## src/rtl/uart_lb_pkg.sv

```systemverilog
// Shared types and oversampling constants for the UART loopback FIFO block.
package uart_lb_pkg;

    typedef enum logic [1:0] {RX_IDLE, RX_START, RX_DATA, RX_STOP} rx_state_t;
    typedef enum logic [1:0] {TX_IDLE, TX_START, TX_DATA, TX_STOP} tx_state_t;

    localparam int unsigned OVERSAMPLE = 16;
    localparam int unsigned MID_SAMPLE = 8;

endpackage

```

## src/rtl/uart_lb_fifo.sv

```systemverilog
// Synchronous FIFO with occupancy count and a sticky overflow flag for dropped pushes.
module uart_lb_fifo #(
    parameter int unsigned DEPTH = 16,
    parameter int unsigned WIDTH = 8,
    parameter int unsigned CNT_W = $clog2(DEPTH) + 1
) (
    input  logic             clk,
    input  logic             reset,
    input  logic             push,
    input  logic [WIDTH-1:0] wdata,
    input  logic             pop,
    input  logic             err_clr,
    output logic [WIDTH-1:0] rdata,
    output logic             full,
    output logic             empty,
    output logic [CNT_W-1:0] count,
    output logic             overflow
);

    localparam int unsigned PTR_W = $clog2(DEPTH);
    localparam logic [CNT_W-1:0] FULL_CNT = CNT_W'(DEPTH);

    logic [WIDTH-1:0] mem_q [DEPTH];
    logic [PTR_W-1:0] wr_ptr_q, rd_ptr_q;
    logic [CNT_W-1:0] count_q;
    logic             overflow_q;
    logic             do_push, do_pop, ovf_set;

    assign full    = (count_q == FULL_CNT);
    assign empty   = (count_q == '0);
    // A pop in the same cycle frees the slot, so a push on full is still accepted.
    assign do_pop  = pop & ~empty;
    assign do_push = push & (~full | do_pop);
    assign ovf_set = push & ~do_push;

    always_ff @(posedge clk) begin
        if (do_push) begin
            mem_q[wr_ptr_q] <= wdata;
        end
    end

    always_ff @(posedge clk or posedge reset) begin
        if (reset) begin
            wr_ptr_q   <= '0;
            rd_ptr_q   <= '0;
            count_q    <= '0;
            overflow_q <= 1'b0;
        end else begin
            if (do_push) wr_ptr_q <= wr_ptr_q + 1'b1;
            if (do_pop)  rd_ptr_q <= rd_ptr_q + 1'b1;
            if (do_push && !do_pop)      count_q <= count_q + 1'b1;
            else if (!do_push && do_pop) count_q <= count_q - 1'b1;
            if (ovf_set)      overflow_q <= 1'b1;
            else if (err_clr) overflow_q <= 1'b0;
        end
    end

    assign rdata    = mem_q[rd_ptr_q];
    assign count    = count_q;
    assign overflow = overflow_q;

endmodule

```

## src/rtl/uart_loopback_fifo.sv

```systemverilog
// Oversampling UART receiver and transmitter joined by a FIFO; echoes received bytes
// or sends the switches value on a send strobe.
module uart_loopback_fifo
    import uart_lb_pkg::*;
#(
    parameter int unsigned DATA_BITS  = 8,
    parameter int unsigned BAUD_DIV   = 326,
    parameter int unsigned FIFO_DEPTH = 16,
    parameter int unsigned CNT_W      = $clog2(FIFO_DEPTH) + 1
) (
    input  logic                 clk,
    input  logic                 reset,
    input  logic                 rs232_rx,
    output logic                 rs232_tx,
    input  logic [DATA_BITS-1:0] switches,
    input  logic                 send,
    input  logic                 mode,
    input  logic                 err_clr,
    output logic [DATA_BITS-1:0] leds,
    output logic [CNT_W-1:0]     fifo_count,
    output logic                 tx_busy,
    output logic                 overflow,
    output logic                 frame_err
);

    localparam int unsigned TICK_W = $clog2(BAUD_DIV + 1);
    localparam int unsigned OS_W   = $clog2(OVERSAMPLE);
    localparam int unsigned BIT_W  = $clog2(DATA_BITS);
    localparam logic [TICK_W-1:0] TICK_LAST = TICK_W'(BAUD_DIV - 1);
    localparam logic [OS_W-1:0]   OS_LAST   = OS_W'(OVERSAMPLE - 1);
    localparam logic [OS_W-1:0]   OS_MID    = OS_W'(MID_SAMPLE - 1);
    localparam logic [BIT_W-1:0]  BIT_LAST  = BIT_W'(DATA_BITS - 1);

    logic [TICK_W-1:0] tick_cnt_q;
    logic              tick;
    logic              rx_meta_q, rx_sync_q;
    logic              send_prev_q;

    rx_state_t            rx_state_q, rx_state_d;
    logic [OS_W-1:0]      rx_os_q, rx_os_d;
    logic [BIT_W-1:0]     rx_bit_q, rx_bit_d;
    logic [DATA_BITS-1:0] rx_shift_q, rx_shift_d;
    logic [DATA_BITS-1:0] leds_q, leds_d;
    logic                 frame_err_q, frame_err_d;
    logic                 rx_valid, frame_err_set;

    tx_state_t            tx_state_q, tx_state_d;
    logic [OS_W-1:0]      tx_os_q, tx_os_d;
    logic [BIT_W-1:0]     tx_bit_q, tx_bit_d;
    logic [DATA_BITS-1:0] tx_shift_q, tx_shift_d;
    logic                 tx_line;

    logic                 fifo_push, fifo_pop, fifo_full, fifo_empty;
    logic [DATA_BITS-1:0] fifo_wdata, fifo_rdata;

    assign tick = (tick_cnt_q == TICK_LAST);

    always_comb begin
        rx_state_d    = rx_state_q;
        rx_os_d       = rx_os_q;
        rx_bit_d      = rx_bit_q;
        rx_shift_d    = rx_shift_q;
        leds_d        = leds_q;
        rx_valid      = 1'b0;
        frame_err_set = 1'b0;
        unique case (rx_state_q)
            RX_IDLE: begin
                if (!rx_sync_q) begin
                    rx_state_d = RX_START;
                    rx_os_d    = '0;
                end
            end
            RX_START: begin
                if (tick) begin
                    rx_os_d = rx_os_q + 1'b1;
                    if (rx_os_q == OS_MID) begin
                        rx_os_d    = '0;
                        rx_bit_d   = '0;
                        rx_state_d = rx_sync_q ? RX_IDLE : RX_DATA;
                    end
                end
            end
            RX_DATA: begin
                if (tick) begin
                    rx_os_d = rx_os_q + 1'b1;
                    if (rx_os_q == OS_LAST) begin
                        rx_shift_d = {rx_sync_q, rx_shift_q[DATA_BITS-1:1]};
                        rx_bit_d   = rx_bit_q + 1'b1;
                        if (rx_bit_q == BIT_LAST) rx_state_d = RX_STOP;
                    end
                end
            end
            RX_STOP: begin
                if (tick) begin
                    rx_os_d = rx_os_q + 1'b1;
                    if (rx_os_q == OS_LAST) begin
                        rx_state_d = RX_IDLE;
                        if (rx_sync_q) begin
                            leds_d   = rx_shift_q;
                            rx_valid = 1'b1;
                        end else begin
                            frame_err_set = 1'b1;
                        end
                    end
                end
            end
            default: rx_state_d = RX_IDLE;
        endcase
        frame_err_d = frame_err_set ? 1'b1 : (err_clr ? 1'b0 : frame_err_q);
    end

    // Mode only steers which event pushes; frames already in flight are untouched.
    assign fifo_push  = mode ? (send & ~send_prev_q) : rx_valid;
    assign fifo_wdata = mode ? switches : rx_shift_q;

    uart_lb_fifo #(
        .DEPTH (FIFO_DEPTH),
        .WIDTH (DATA_BITS),
        .CNT_W (CNT_W)
    ) u_fifo (
        .clk      (clk),
        .reset    (reset),
        .push     (fifo_push),
        .wdata    (fifo_wdata),
        .pop      (fifo_pop),
        .err_clr  (err_clr),
        .rdata    (fifo_rdata),
        .full     (fifo_full),
        .empty    (fifo_empty),
        .count    (fifo_count),
        .overflow (overflow)
    );

    always_comb begin
        tx_state_d = tx_state_q;
        tx_os_d    = tx_os_q;
        tx_bit_d   = tx_bit_q;
        tx_shift_d = tx_shift_q;
        fifo_pop   = 1'b0;
        tx_line    = 1'b1;
        unique case (tx_state_q)
            TX_IDLE: begin
                if (tick && !fifo_empty) begin
                    fifo_pop   = 1'b1;
                    tx_shift_d = fifo_rdata;
                    tx_os_d    = '0;
                    tx_state_d = TX_START;
                end
            end
            TX_START: begin
                tx_line = 1'b0;
                if (tick) begin
                    tx_os_d = tx_os_q + 1'b1;
                    if (tx_os_q == OS_LAST) begin
                        tx_bit_d   = '0;
                        tx_state_d = TX_DATA;
                    end
                end
            end
            TX_DATA: begin
                tx_line = tx_shift_q[0];
                if (tick) begin
                    tx_os_d = tx_os_q + 1'b1;
                    if (tx_os_q == OS_LAST) begin
                        tx_shift_d = {1'b0, tx_shift_q[DATA_BITS-1:1]};
                        tx_bit_d   = tx_bit_q + 1'b1;
                        if (tx_bit_q == BIT_LAST) tx_state_d = TX_STOP;
                    end
                end
            end
            TX_STOP: begin
                if (tick) begin
                    tx_os_d = tx_os_q + 1'b1;
                    if (tx_os_q == OS_LAST) begin
                        // Chain straight into the next frame when data is waiting.
                        if (!fifo_empty) begin
                            fifo_pop   = 1'b1;
                            tx_shift_d = fifo_rdata;
                            tx_state_d = TX_START;
                        end else begin
                            tx_state_d = TX_IDLE;
                        end
                    end
                end
            end
            default: tx_state_d = TX_IDLE;
        endcase
    end

    always_ff @(posedge clk or posedge reset) begin
        if (reset) begin
            tick_cnt_q  <= '0;
            rx_meta_q   <= 1'b1;
            rx_sync_q   <= 1'b1;
            send_prev_q <= 1'b0;
            rx_state_q  <= RX_IDLE;
            rx_os_q     <= '0;
            rx_bit_q    <= '0;
            rx_shift_q  <= '0;
            leds_q      <= '0;
            frame_err_q <= 1'b0;
            tx_state_q  <= TX_IDLE;
            tx_os_q     <= '0;
            tx_bit_q    <= '0;
            tx_shift_q  <= '0;
        end else begin
            tick_cnt_q  <= tick ? '0 : tick_cnt_q + 1'b1;
            rx_meta_q   <= rs232_rx;
            rx_sync_q   <= rx_meta_q;
            send_prev_q <= send;
            rx_state_q  <= rx_state_d;
            rx_os_q     <= rx_os_d;
            rx_bit_q    <= rx_bit_d;
            rx_shift_q  <= rx_shift_d;
            leds_q      <= leds_d;
            frame_err_q <= frame_err_d;
            tx_state_q  <= tx_state_d;
            tx_os_q     <= tx_os_d;
            tx_bit_q    <= tx_bit_d;
            tx_shift_q  <= tx_shift_d;
        end
    end

    assign rs232_tx  = tx_line;
    assign tx_busy   = (tx_state_q != TX_IDLE);
    assign leds      = leds_q;
    assign frame_err = frame_err_q;

endmodule

```

## config.mk

```make
export PLATFORM = ihp-sg13g2
export DESIGN_NAME = uart_loopback_fifo
export DESIGN_NICKNAME = d
export VERILOG_FILES = /design/src/rtl/uart_lb_pkg.sv /design/src/rtl/uart_lb_fifo.sv /design/src/rtl/uart_loopback_fifo.sv
export SDC_FILE = /design/constraint.sdc
export NUM_CORES = 1
export LEC_CHECK = 0
export BUFFER_PORTS_ARGS = -buffer_cell sg13g2_buf_2
export CORE_ASPECT_RATIO = 1.75
export CORE_MARGIN = 18
export CORE_UTILIZATION = 56
export CTS_BUF_LIST = sg13g2_buf_4
export CTS_CLUSTER_DIAMETER = 80
export CTS_CLUSTER_SIZE = 5
export DETAILED_ROUTE_END_ITERATION = 12
export GPL_TIMING_DRIVEN = 1
export PLACE_DENSITY_LB_ADDON = 0.15
export SYNTH_ARGS = -nofsm -noshare
export SYNTH_HDL_FRONTEND = slang
export SYNTH_SLANG_ARGS = --single-unit
```

## constraint.sdc

```tcl
create_clock -name clk -period 1.5 [get_ports clk]
set_input_delay 0.15 -clock clk [delete_from_list [all_inputs] [get_ports clk]]
set_output_delay 0.15 -clock clk [all_outputs]
set_load 0.01 [all_outputs]
```

==> results_dict.tcl, run 1 <==
set metrics [dict create \
    p_per_area_mw_per_mm2 621 \
    slew_headroom_pct 88.1 \
    p_leak_nw 776 \
    synthMuxAreaShare_pct 24.1 \
    post-route-period-util_pct 109 \
    setup_viol 119 \
    peakVddDrop_v 0.00836 \
    dp_hpwl_mm 23.7 \
    syn_avg_cell_area_sq_um 23.7 \
    final_core_util_pct 65.9 \
    cts_max_path_buffers 3 \
    synth_area_leader_cell "dfrbpq_1" \
    critPathArrivalTime_ns 1.90 \
    antennaDiodeCount 0 \
    rows 61 \
    design_area_sq_mm 0.0202 \
    grt_first_pass_wirelength_mm 47.5 \
    area_growth_pct 15.6 \
    synth-seq-area-share_pct 55.2 \
    crit_fanout 8 \
    whs_ns 0.0618 \
    maxCapViolCount 0 \
    rsz0062_at_grt "yes" \
    clk_pin_slew_ns 0.05 \
    die_w_microns 170 \
    worstSetupEndpointType "register" \
    syn-instance-count 738 \
    yosysTopAreaCellShare_pct 55.2 \
    fmax_mhz 614 \
    ff2ff_setup_slack_ns -0.13 \
    min_period_ns 1.63 \
    finalPower_mw 12.5 \
    setup-tns-final_ns -8.00 \
    ys_ff_latch 197 \
    syn_area_sq_mm 0.0175 \
    num_vias 6460 \
    ys.flop_type "dfrbpq_1" \
    place.gp.congestion 0.436 \
    ant_nets 0 \
    drive_gt1_share_pct 15.5 \
    synth.top_cells.by_area "dfrbpq_1 (55%), mux2_1 (17%), mux4_1 (7.4%)" \
    critPathRequiredTime_ns 1.77 \
    yosysWarningCount 1 \
    grt.total_usage_pct 9.16 \
    cts.sinks 197 \
    hp-class "input port to asynchronous set/reset pin" \
    io_pins 31 \
    die_h_microns 270 \
    placed_area_sq_mm 0.0192 \
    ys_types 37 \
    status "finished, violations left" \
    port_buffers 30 \
    synth-simple-area-share_pct 8.81 \
    worstMarginPinSlew_ns 0.298 \
    violations "fanout limit, setup timing" \
    firstDrtPassIters 4 \
    final_hold_viol_count 0 \
    critPathKind "register to register" \
    cts-root-buf "buf_4" \
    drv_fanout 1 \
    synth_xor_area_share_pct 1.91 \
    tap_cells 0 \
    cts_inserted_buffers 49 \
    synth_comb_area_leader "multiplexers" \
    critPathLaunchType "register" \
    gr-total-overflow 0 \
    synth_compound_area_share_pct 4.50 \
    insertion_delay_ns 0.39 \
    grt_max_degree 17 \
    wirelength_mm 30.7 \
    layout_setup_ws_ns -0.129 \
    drc 0 \
    grt_pass1_vias 6723 \
    drtIter0Drc 325 \
    start_util_pct 57.0 \
    die_area_sq_mm 0.0457 \
    cts_tree "built" \
    design.core.area_sq_mm 0.0307 \
    htree_levels 5 \
    vias_per_cell 6.32 \
    wl_per_cell_microns 30.0 \
    finalClockSkew_ns 0.0112 \
    finalNetCount 1033 \
    antenna_found_initial 0 \
    finalMaxSlewViolations 0 \
]
sequential cells by signal, summed over array words and instances (netlist names), 2 cells and up:
name / count
tx_state_q: 2
u_fifo.mem_q: 128
tx_bit_q: 3
tx_os_q: 4
rx_shift_q: 8
rx_state_q: 2
tx_shift_q: 8
u_fifo.rd_ptr_q: 4
rx_os_q: 4
u_fifo.wr_ptr_q: 4
u_fifo.count: 5
leds: 8
rx_bit_q: 3
tick_cnt_q: 9
routing by layer:
| layer | track usage (%) | vias up | routed length [microns] |
|---|---|---|---|
| Metal4 | 0.511 | 2 | 1010 |
| Metal3 | 11.8 | 138 | 11200 |
| Metal5 | 0 | - | 3 |
| Metal2 | 26.0 | 3041 | 18500 |
| Metal1 | - | 3279 | - |
placed cells by master (no fill, tap or decap), types with 2 or more instances in the layout:
cell type      instances
nor2b_1                3
nor4_1                 3
a22oi_1                3
o21ai_1               37
mux2_1               161
nor2_2                 2
a21oi_1               29
buf_2                 44
a221oi_1               5
buf_8                 30
nand4_1                5
nand2_1               36
a21o_1                 2
inv_1                 20
and4_1                 3
nor3_2                10
nand2_2                3
nor3_1                10
xor2_1                 6
a21o_2                 2
a21oi_2                2
nor2_1                15
tiehi                128
nand2b_1              16
xnor2_1               17
nor4_2                 9
or4_1                  3
buf_4                 53
and2_1                10
nand3_1               20
dfrbpq_1             197
buf_1                 95
mux4_1                34
dlygate4sd3_1          3
worst paths after layout:
path                                        start                             to  cells after the start
max                        rx_os_q[0]$_DFFE_PP0P_   u_fifo.mem_q[7][2]$_DFFE_PP_                     10
min                                         reset      rx_shift_q[4]$_DFFE_PP0P_                      2
max reg2reg                rx_os_q[0]$_DFFE_PP0P_   u_fifo.mem_q[7][2]$_DFFE_PP_                     10
min reg2reg                   rx_meta_q$_DFF_PP1_            rx_sync_q$_DFF_PP1_                      0
max in group asynchronous                   reset         rx_os_q[0]$_DFFE_PP0P_                      4
min in group clk                      switches[4]  u_fifo.mem_q[13][4]$_DFFE_PP_                      3
worst max-delay path, stage by stage, from the launching register on:
cell and delay, ns:
dfrbpq_1 0.19, nand3_1 0.14, nor4_2 0.19, buf_2 0.14, a21oi_2 0.07, a21o_2 0.20
buf_8 0.11, buf_1 0.07, nor3_2 0.10, buf_8 0.13, mux2_1 0.16
repair_timing:
item / 4_1_cts / 5_1_grt
hold endpoints to repair: 4 / 0
setup buffers: 4 / 9
hold buffers: 3 / 0
pin swaps: 18 / 6
resized for setup: 12 / 14
setup endpoints to repair: 138 / 151
per-stage QoR:
| stage | std cells | setup WS (ns) |
|---|---|---|
| final | 1022 | -0.129 |
| after global routing | 1022 | -0.215 |
| after CTS | 1015 | -0.147 |
| after detailed placement | 956 | -0.214 |
| after global placement | 956 | -0.164 |
| after floorplan | 865 | 0.00384 |
cell families after synthesis:
kind of cell	count (synthesis)
other	1
xor gates and xnor gates	23
and+or+nand+nor	153
AOI/OAI and AO/OA	80
DFF	197
muxes	195
buffers and inverters	89
power by group:
part	internal, mW	switching (mW)
combinational	0.828	0.646
sequential	8.27	0.361
clock	1.21	1.23
total	10.3	2.23
final cells by class:
class	count	area [sq um]
clock buffer	49	711
clock inverter	5	27.2
fill	1414	10500
inverter	16	88.9
multi-input combinational	451	6890
sequential	197	9650
tie	128	929
timing repair buffer	176	1900
synthesized netlist by cell type, types with 6 or more instances:
master / count
buf_4: 10
nor2_1: 15
nand2b_1: 17
xor2_1: 6
mux4_1: 34
xnor2_1: 17
dfrbpq_1: 197
nand3_1: 20
nor3_1: 10
buf_1: 42
nor3_2: 10
buf_8: 12
inv_1: 16
buf_2: 8
and2_1: 11
a21oi_1: 29
mux2_1: 161
nand2_1: 38
nor4_2: 9
o21ai_1: 37
No activity file was read; power rests on OpenSTA's default activity.
==> run 2: changes to the inputs <==
--- a/config.mk
+++ b/config.mk
@@ -7,14 +7,14 @@
 export LEC_CHECK = 0
 export BUFFER_PORTS_ARGS = -buffer_cell sg13g2_buf_2
 export CORE_ASPECT_RATIO = 1.75
-export CORE_MARGIN = 18
-export CORE_UTILIZATION = 56
+export CORE_UTILIZATION = 40
 export CTS_BUF_LIST = sg13g2_buf_4
 export CTS_CLUSTER_DIAMETER = 80
 export CTS_CLUSTER_SIZE = 5
 export DETAILED_ROUTE_END_ITERATION = 12
 export GPL_TIMING_DRIVEN = 1
 export PLACE_DENSITY_LB_ADDON = 0.15
+export SLEW_MARGIN = 10
 export SYNTH_ARGS = -nofsm -noshare
 export SYNTH_HDL_FRONTEND = slang
 export SYNTH_SLANG_ARGS = --single-unit
==> run 2 against run 1 <==
Effect of this change: the flow still finishes with violations (fanout limit, setup timing); sequential power barely moved; largest cell class unchanged; register-to-register slack improved by 0.06 ns; critical path depth did not move; final cell count did not move; sequential share of layout area rose by 0.25 points; routed wire length rose by 4.6%; sequential cell count did not move; combinational power barely moved.
==> results_dict.tcl, run 2 (synthesized netlist as in run 1, its figures left out) <==
set metrics [dict create \
    critPathRequiredTime_ns 1.80 \
    timing.rr.start "rx_os_q[0]$_DFFE_PP0P_" \
    start_util_pct 40.8 \
    post-route-period-util_pct 105 \
    critPathKind "register to register" \
    finalMaxSlewViolations 0 \
    drtIter0Drc 302 \
    setup_viol 114 \
    pwr-share-seq_pct 68.8 \
    cts_tree "built" \
    drv_fanout 1 \
    insertion_delay_ns 0.42 \
    p_int_mw 10.3 \
    htree_levels 5 \
    final_cell_mix "dfrbpq_1 (197), mux2_1 (161), tiehi (128)" \
    gr-total-overflow 0 \
    layout_commonest_cell "dfrbpq_1" \
    tap_cells 0 \
    grt_pass1_vias 6740 \
    status "finished, violations left" \
    p_per_area_mw_per_mm2 624 \
    antennaDiodeCount 0 \
    finalNetCount 1033 \
    final_hold_viol_count 0 \
    finalNonFillerCells 1022 \
    pwr-share-comb_pct 11.5 \
    critical_path.most_common_cell "buf_8" \
    whs_ns 0.0732 \
    cts-root-buf "buf_4" \
    cpPeakStageDelay_ns 0.19 \
    slew_headroom_pct 86.4 \
    clk_pin_slew_ns 0.05 \
    cts_inserted_buffers 49 \
    cts_max_path_buffers 3 \
    ant_nets 0 \
    drc 0 \
    grt_first_pass_wirelength_mm 49.6 \
    maxCapViolCount 0 \
    fmax_mhz 637 \
    num_vias 6406 \
    peakVddDrop_v 0.00809 \
    finalPower_mw 12.5 \
    io_pins 31 \
    setup-tns-final_ns -4.62 \
    area_growth_pct 15.0 \
    design_area_sq_mm 0.0201 \
    grt.total_usage_pct 7.36 \
    wirelength_mm 32.1 \
    whs_endpoint "u_fifo.mem_q[9][5]$_DFFE_PP_" \
    finalClockSkew_ns 0.0126 \
    wl_per_cell_microns 31.4 \
    rsz0062_at_grt "yes" \
    p_leak_nw 1530 \
    layout_setup_ws_ns -0.0694 \
    worstSetupEndpointType "register" \
    largestRegisters "u_fifo.mem_q x128, tick_cnt_q x9" \
    cp_slowest_cell "dfrbpq_1" \
    top_register "u_fifo.mem_q" \
    wl_metal2_mm 19.3 \
    port_buffers 30 \
    die_h_microns 311 \
    drive_gt1_share_pct 15.2 \
    vias_per_cell 6.27 \
    rows 72 \
    crit_fanout 8 \
    critPathArrivalTime_ns 1.86 \
    critPathLaunchType "register" \
    ff2ff_setup_slack_ns -0.07 \
    wl_metal4_mm 1.06 \
    grt_max_degree 17 \
    switching_power_mw 2.24 \
    placed_area_sq_mm 0.0192 \
    crit_chain "nand3_1, nor4_2, buf_2, a21oi_2, a21o_2, buf_8, buf_1, nor3_2, buf_8, mux2_1" \
    dp_hpwl_mm 24.8 \
    placed_cells 956 \
    switching_share_pct 17.8 \
    die_area_sq_mm 0.0601 \
    largest_reg_flops 128 \
    dp_slack_ns -0.120 \
    metal3_length_mm 11.7 \
    fill_cells 2424 \
    hold_start "switches[5]" \
    worstMarginPinSlew_ns 0.342 \
    design.core.area_sq_mm 0.0428 \
    hp-class "input port to register" \
    final_core_util_pct 46.9 \
    r2r_cells 10 \
    die_w_microns 193 \
    clkPwrFrac_pct 19.6 \
    r2r-end "u_fifo.mem_q[3][2]$_DFFE_PP_" \
    place.gp.congestion 0.436 \
    antenna_found_initial 0 \
    min_path_cells 3 \
    min_period_ns 1.57 \
    firstDrtPassIters 5 \
    cts.sinks 197 \
    violations "fanout limit, setup timing" \
]
## run 2: worst max path at each step
stage,start,endpoint,slack [ns],depth (start not counted)
5_1_grt,rx_os_q[0]$_DFFE_PP0P_,u_fifo.mem_q[8][5]$_DFFE_PP_,-0.17,9
3_3_place_gp,rx_os_q[0]$_DFFE_PP0P_,u_fifo.mem_q[10][3]$_DFFE_PP_,-0.14,8
6_report,rx_os_q[0]$_DFFE_PP0P_,u_fifo.mem_q[3][2]$_DFFE_PP_,-0.07,10
4_1_cts,rx_os_q[1]$_DFFE_PP0P_,u_fifo.mem_q[8][5]$_DFFE_PP_,-0.06,9
2_1_floorplan,tick_cnt_q[4]$_DFF_PP0_,u_fifo.mem_q[7][0]$_DFFE_PP_,0.004,10
3_5_place_dp,rx_os_q[0]$_DFFE_PP0P_,u_fifo.mem_q[1][7]$_DFFE_PP_,-0.12,8
## run 2: layout make-up
type	count	area (sq um)	area share (%)
clock buffers	49	711	3.54
clock inverters	5	27.2	0.135
inverters	16	90.7	0.451
multi-input cells	451	6890	34.3
flip-flops and latches	197	9650	48.0
tie cells	128	929	4.62
repair buffers	176	1800	8.94
## run 2: metal layers
layer / part of all wire [%] / track usage, %
Metal4: 3.3 / 0.394
Metal3: 37 / 9.83
Metal5: 0 / 0
Metal2: 60 / 20.1
## run 2: timing repair
item / in CTS / in global routing
pin swaps: 13 / 4
setup endpoints to repair: 121 / 168
setup buffers: 5 / 5
hold endpoints to repair: 6 / 0
resized for setup: 10 / 6
hold buffers: 4 / 0
cloned: 0 / 0
## run 2: worst max-delay path: cells and delay by family, from the launching register on
kind	cells	cell delay, ns
AND/OR/NAND/NOR	3	0.42
flip-flops	1	0.19
multiplexers	1	0.16
buffers and inverters	4	0.43
AO/OA/AOI/OAI	2	0.24
## run 2: power by group through the flow
stage	clock (mW)	combinational, mW	sequential [mW]
2_1_floorplan	0	1.13	8.58
3_3_place_gp	0	1.41	8.70
3_5_place_dp	0	1.44	8.73
4_1_cts	2.51	1.46	8.63
5_1_grt	2.75	1.59	8.68
6_report	2.46	1.45	8.63
==> run 3: changes to the inputs <==
--- a/config.mk
+++ b/config.mk
@@ -6,8 +6,10 @@
 export NUM_CORES = 1
 export LEC_CHECK = 0
 export BUFFER_PORTS_ARGS = -buffer_cell sg13g2_buf_2
+export CELL_PAD_IN_SITES_DETAIL_PLACEMENT = 0
+export CELL_PAD_IN_SITES_GLOBAL_PLACEMENT = 1
 export CORE_ASPECT_RATIO = 1.75
-export CORE_UTILIZATION = 40
+export CORE_UTILIZATION = 45
 export CTS_BUF_LIST = sg13g2_buf_4
 export CTS_CLUSTER_DIAMETER = 80
 export CTS_CLUSTER_SIZE = 5
@@ -17,4 +19,5 @@
 export SLEW_MARGIN = 10
 export SYNTH_ARGS = -nofsm -noshare
 export SYNTH_HDL_FRONTEND = slang
+export SYNTH_HIERARCHICAL = 1
 export SYNTH_SLANG_ARGS = --single-unit
==> run 3 against run 2 <==
Effect of this change: the flow still finishes with violations (fanout limit, setup timing); cell area up 0.31%; clock power about the same; worst hold slack gained 0.048 ns; sequential power fell by 0.6%; routed wire length shrank 3.4%; via count down 1.9%; final cell count up 1.8%; sequential share of layout area down 0.12 points; sequential cell count is the same; clock-buffer cell count unchanged; utilization is 6.0 points higher; critical endpoint is now u_fifo/mem_q[4][0]$_DFFE_PP_.
==> results_dict.tcl, run 3 <==
set metrics [dict create \
    status "finished, violations left" \
    ant_nets 0 \
    worst-path-buf-inv 3 \
    critPathArrivalTime_ns 2.03 \
    design.core.area_sq_mm 0.0381 \
    num_vias 6284 \
    clk_pin_slew_ns 0.05 \
    tap_cells 0 \
    finalNetCount 1050 \
    final_hold_viol_count 0 \
    die_w_microns 184 \
    top_register "u_fifo/mem_q" \
    min_path_cells 3 \
    antenna_found_initial 0 \
    wl_per_cell_microns 29.8 \
    min_period_ns 1.74 \
    ff2ff_setup_slack_ns -0.24 \
    peakVddDrop_v 0.00658 \
    critPathRequiredTime_ns 1.79 \
    cts_inserted_buffers 49 \
    cts-root-buf "buf_4" \
    drv_fanout 1 \
    hp-class "input port to register" \
    drtIter0Drc 361 \
    port_buffers 30 \
    firstDrtPassIters 4 \
    p_per_area_mw_per_mm2 621 \
    crit_chain "nor3_2, and4_2, nand2_2, or3_1, o21ai_1, buf_2, nand3b_1, a21oi_2, buf_2, nand2_2, buf_8, mux2_1" \
    cts_max_path_buffers 3 \
    grt_max_degree 17 \
    layout_setup_ws_ns -0.235 \
    critPathLaunchType "register" \
    wirelength_mm 31.0 \
    antennaDiodeCount 0 \
    die_area_sq_mm 0.0543 \
    rows 68 \
    whs_endpoint "u_fifo/mem_q[13][1]$_DFFE_PP_" \
    largest_reg_flops 128 \
    worstMarginPinSlew_ns 0.270 \
    p_leak_nw 1230 \
    maxCapViolCount 0 \
    rsz0062_at_grt "yes" \
    crit_fanout 8 \
    cts.sinks 197 \
    r2r-end "u_fifo/mem_q[4][0]$_DFFE_PP_" \
    dp_hpwl_mm 24.0 \
    timing.rr.start "tick_cnt_q[5]$_DFF_PP0_" \
    htree_levels 5 \
    io_pins 31 \
    post-route-period-util_pct 116 \
    drive_gt1_share_pct 14.9 \
    hold_start "switches[1]" \
    area_growth_pct 15.7 \
    insertion_delay_ns 0.41 \
    grt.total_usage_pct 7.79 \
    cp_slowest_cell "and4_2" \
    syn-instance-count 738 \
    grt_pass1_vias 6743 \
    dp_slack_ns -0.308 \
    syn_avg_cell_area_sq_um 23.6 \
    cpPeakStageDelay_ns 0.21 \
    largestRegisters "u_fifo/mem_q x128, tick_cnt_q x9" \
    critPathTopFamily "simple AND/OR/NAND/NOR gates" \
    gr-total-overflow 0 \
    setup_viol 135 \
    finalMaxSlewViolations 0 \
    finalClockSkew_ns 0.0160 \
    syn_area_sq_mm 0.0174 \
    finalPower_mw 12.5 \
    die_h_microns 295 \
    layout_commonest_cell "dfrbpq_1" \
    critPathKind "register to register" \
    final_cell_mix "dfrbpq_1 (194), mux2_1 (173), tiehi (128)" \
    cts_tree "built" \
    yosysWarningCount 4 \
    place.gp.congestion 0.446 \
    start_util_pct 45.7 \
    fill_cells 2065 \
    slew_headroom_pct 89.2 \
    worstSetupEndpointType "register" \
    fmax_mhz 576 \
    grt_first_pass_wirelength_mm 47.8 \
    vias_per_cell 6.04 \
    violations "fanout limit, setup timing" \
    drc 0 \
    crit_start "tick_cnt_q[5]$_DFF_PP0_" \
    r2r_cells 12 \
]
==> run 3: area by class of cell <==
class | instances | area, sq um | area share, %
multi-input cells | 456 | 6830 | 33.9
clock buffers | 49 | 711 | 3.53
tie cells | 128 | 929 | 4.61
repair buffers | 183 | 1880 | 9.31
inverters | 21 | 123 | 0.612
clock inverters | 6 | 32.7 | 0.162
flip-flops and latches | 197 | 9660 | 47.9
==> run 3: how the worst max path moves through the flow <==
stage	endpoint	slack, ns	cells after the start
after floorplan	u_fifo/mem_q[15][0]$_DFFE_PP_	-0.23	13
after global placement	u_fifo/mem_q[4][3]$_DFFE_PP_	-0.25	12
after detailed placement	u_fifo/count[0]$_DFFE_PP0P_	-0.31	13
after CTS	u_fifo/mem_q[4][0]$_DFFE_PP_	-0.28	12
after global routing	u_fifo/mem_q[10][7]$_DFFE_PP_	-0.37	12
final	u_fifo/mem_q[4][0]$_DFFE_PP_	-0.24	12
==> run 3: worst min-delay path: cells and delay by family <==
kind / cells / cell delay, ns
buf+inv: 1 / 0.06
mux: 2 / 0.27
==> run 3: power by group <==
group          switching (mW)  total, mW  internal [mW]
clock                    1.24       2.45           1.21
sequential              0.328       8.58           8.26
combinational           0.644       1.49          0.842
==> run 3: metal layers <==
layer | up-vias | routed length, microns | share of wire, % | track usage (%)
Metal5 | - | 0 | 0 | 0
Metal4 | 0 | 374 | 1.2 | 0.0562
Metal3 | 67 | 11400 | 37 | 10.3
Metal2 | 2904 | 19300 | 62 | 22.0
Metal1 | 3313 | - | - | -
==> run 3: repair_timing <==
item                                    4_1_cts  5_1_grt
endpoints found under the setup margin      149      160
pin swaps                                    11       12
setup buffers                                 8       10
resized for setup                             9       18
hold endpoints to repair                      7        0
hold buffers                                  4        0
==> run 3: through the flow <==
stage                     hold WS, ns  instance area (sq um)  TNS [ns]  cells  utilization [%]
after floorplan                 0.182                  18400    -22.95    865                -
after global placement          0.184                  19100    -28.49    967             50.0
after detailed placement        0.190                  19100    -29.48    967             50.0
after CTS                      0.0987                  20000    -29.81   1032             52.4
after global routing           0.0903                  20200    -43.49   1040             52.9
final                           0.121                  20200    -24.39   1040             52.9
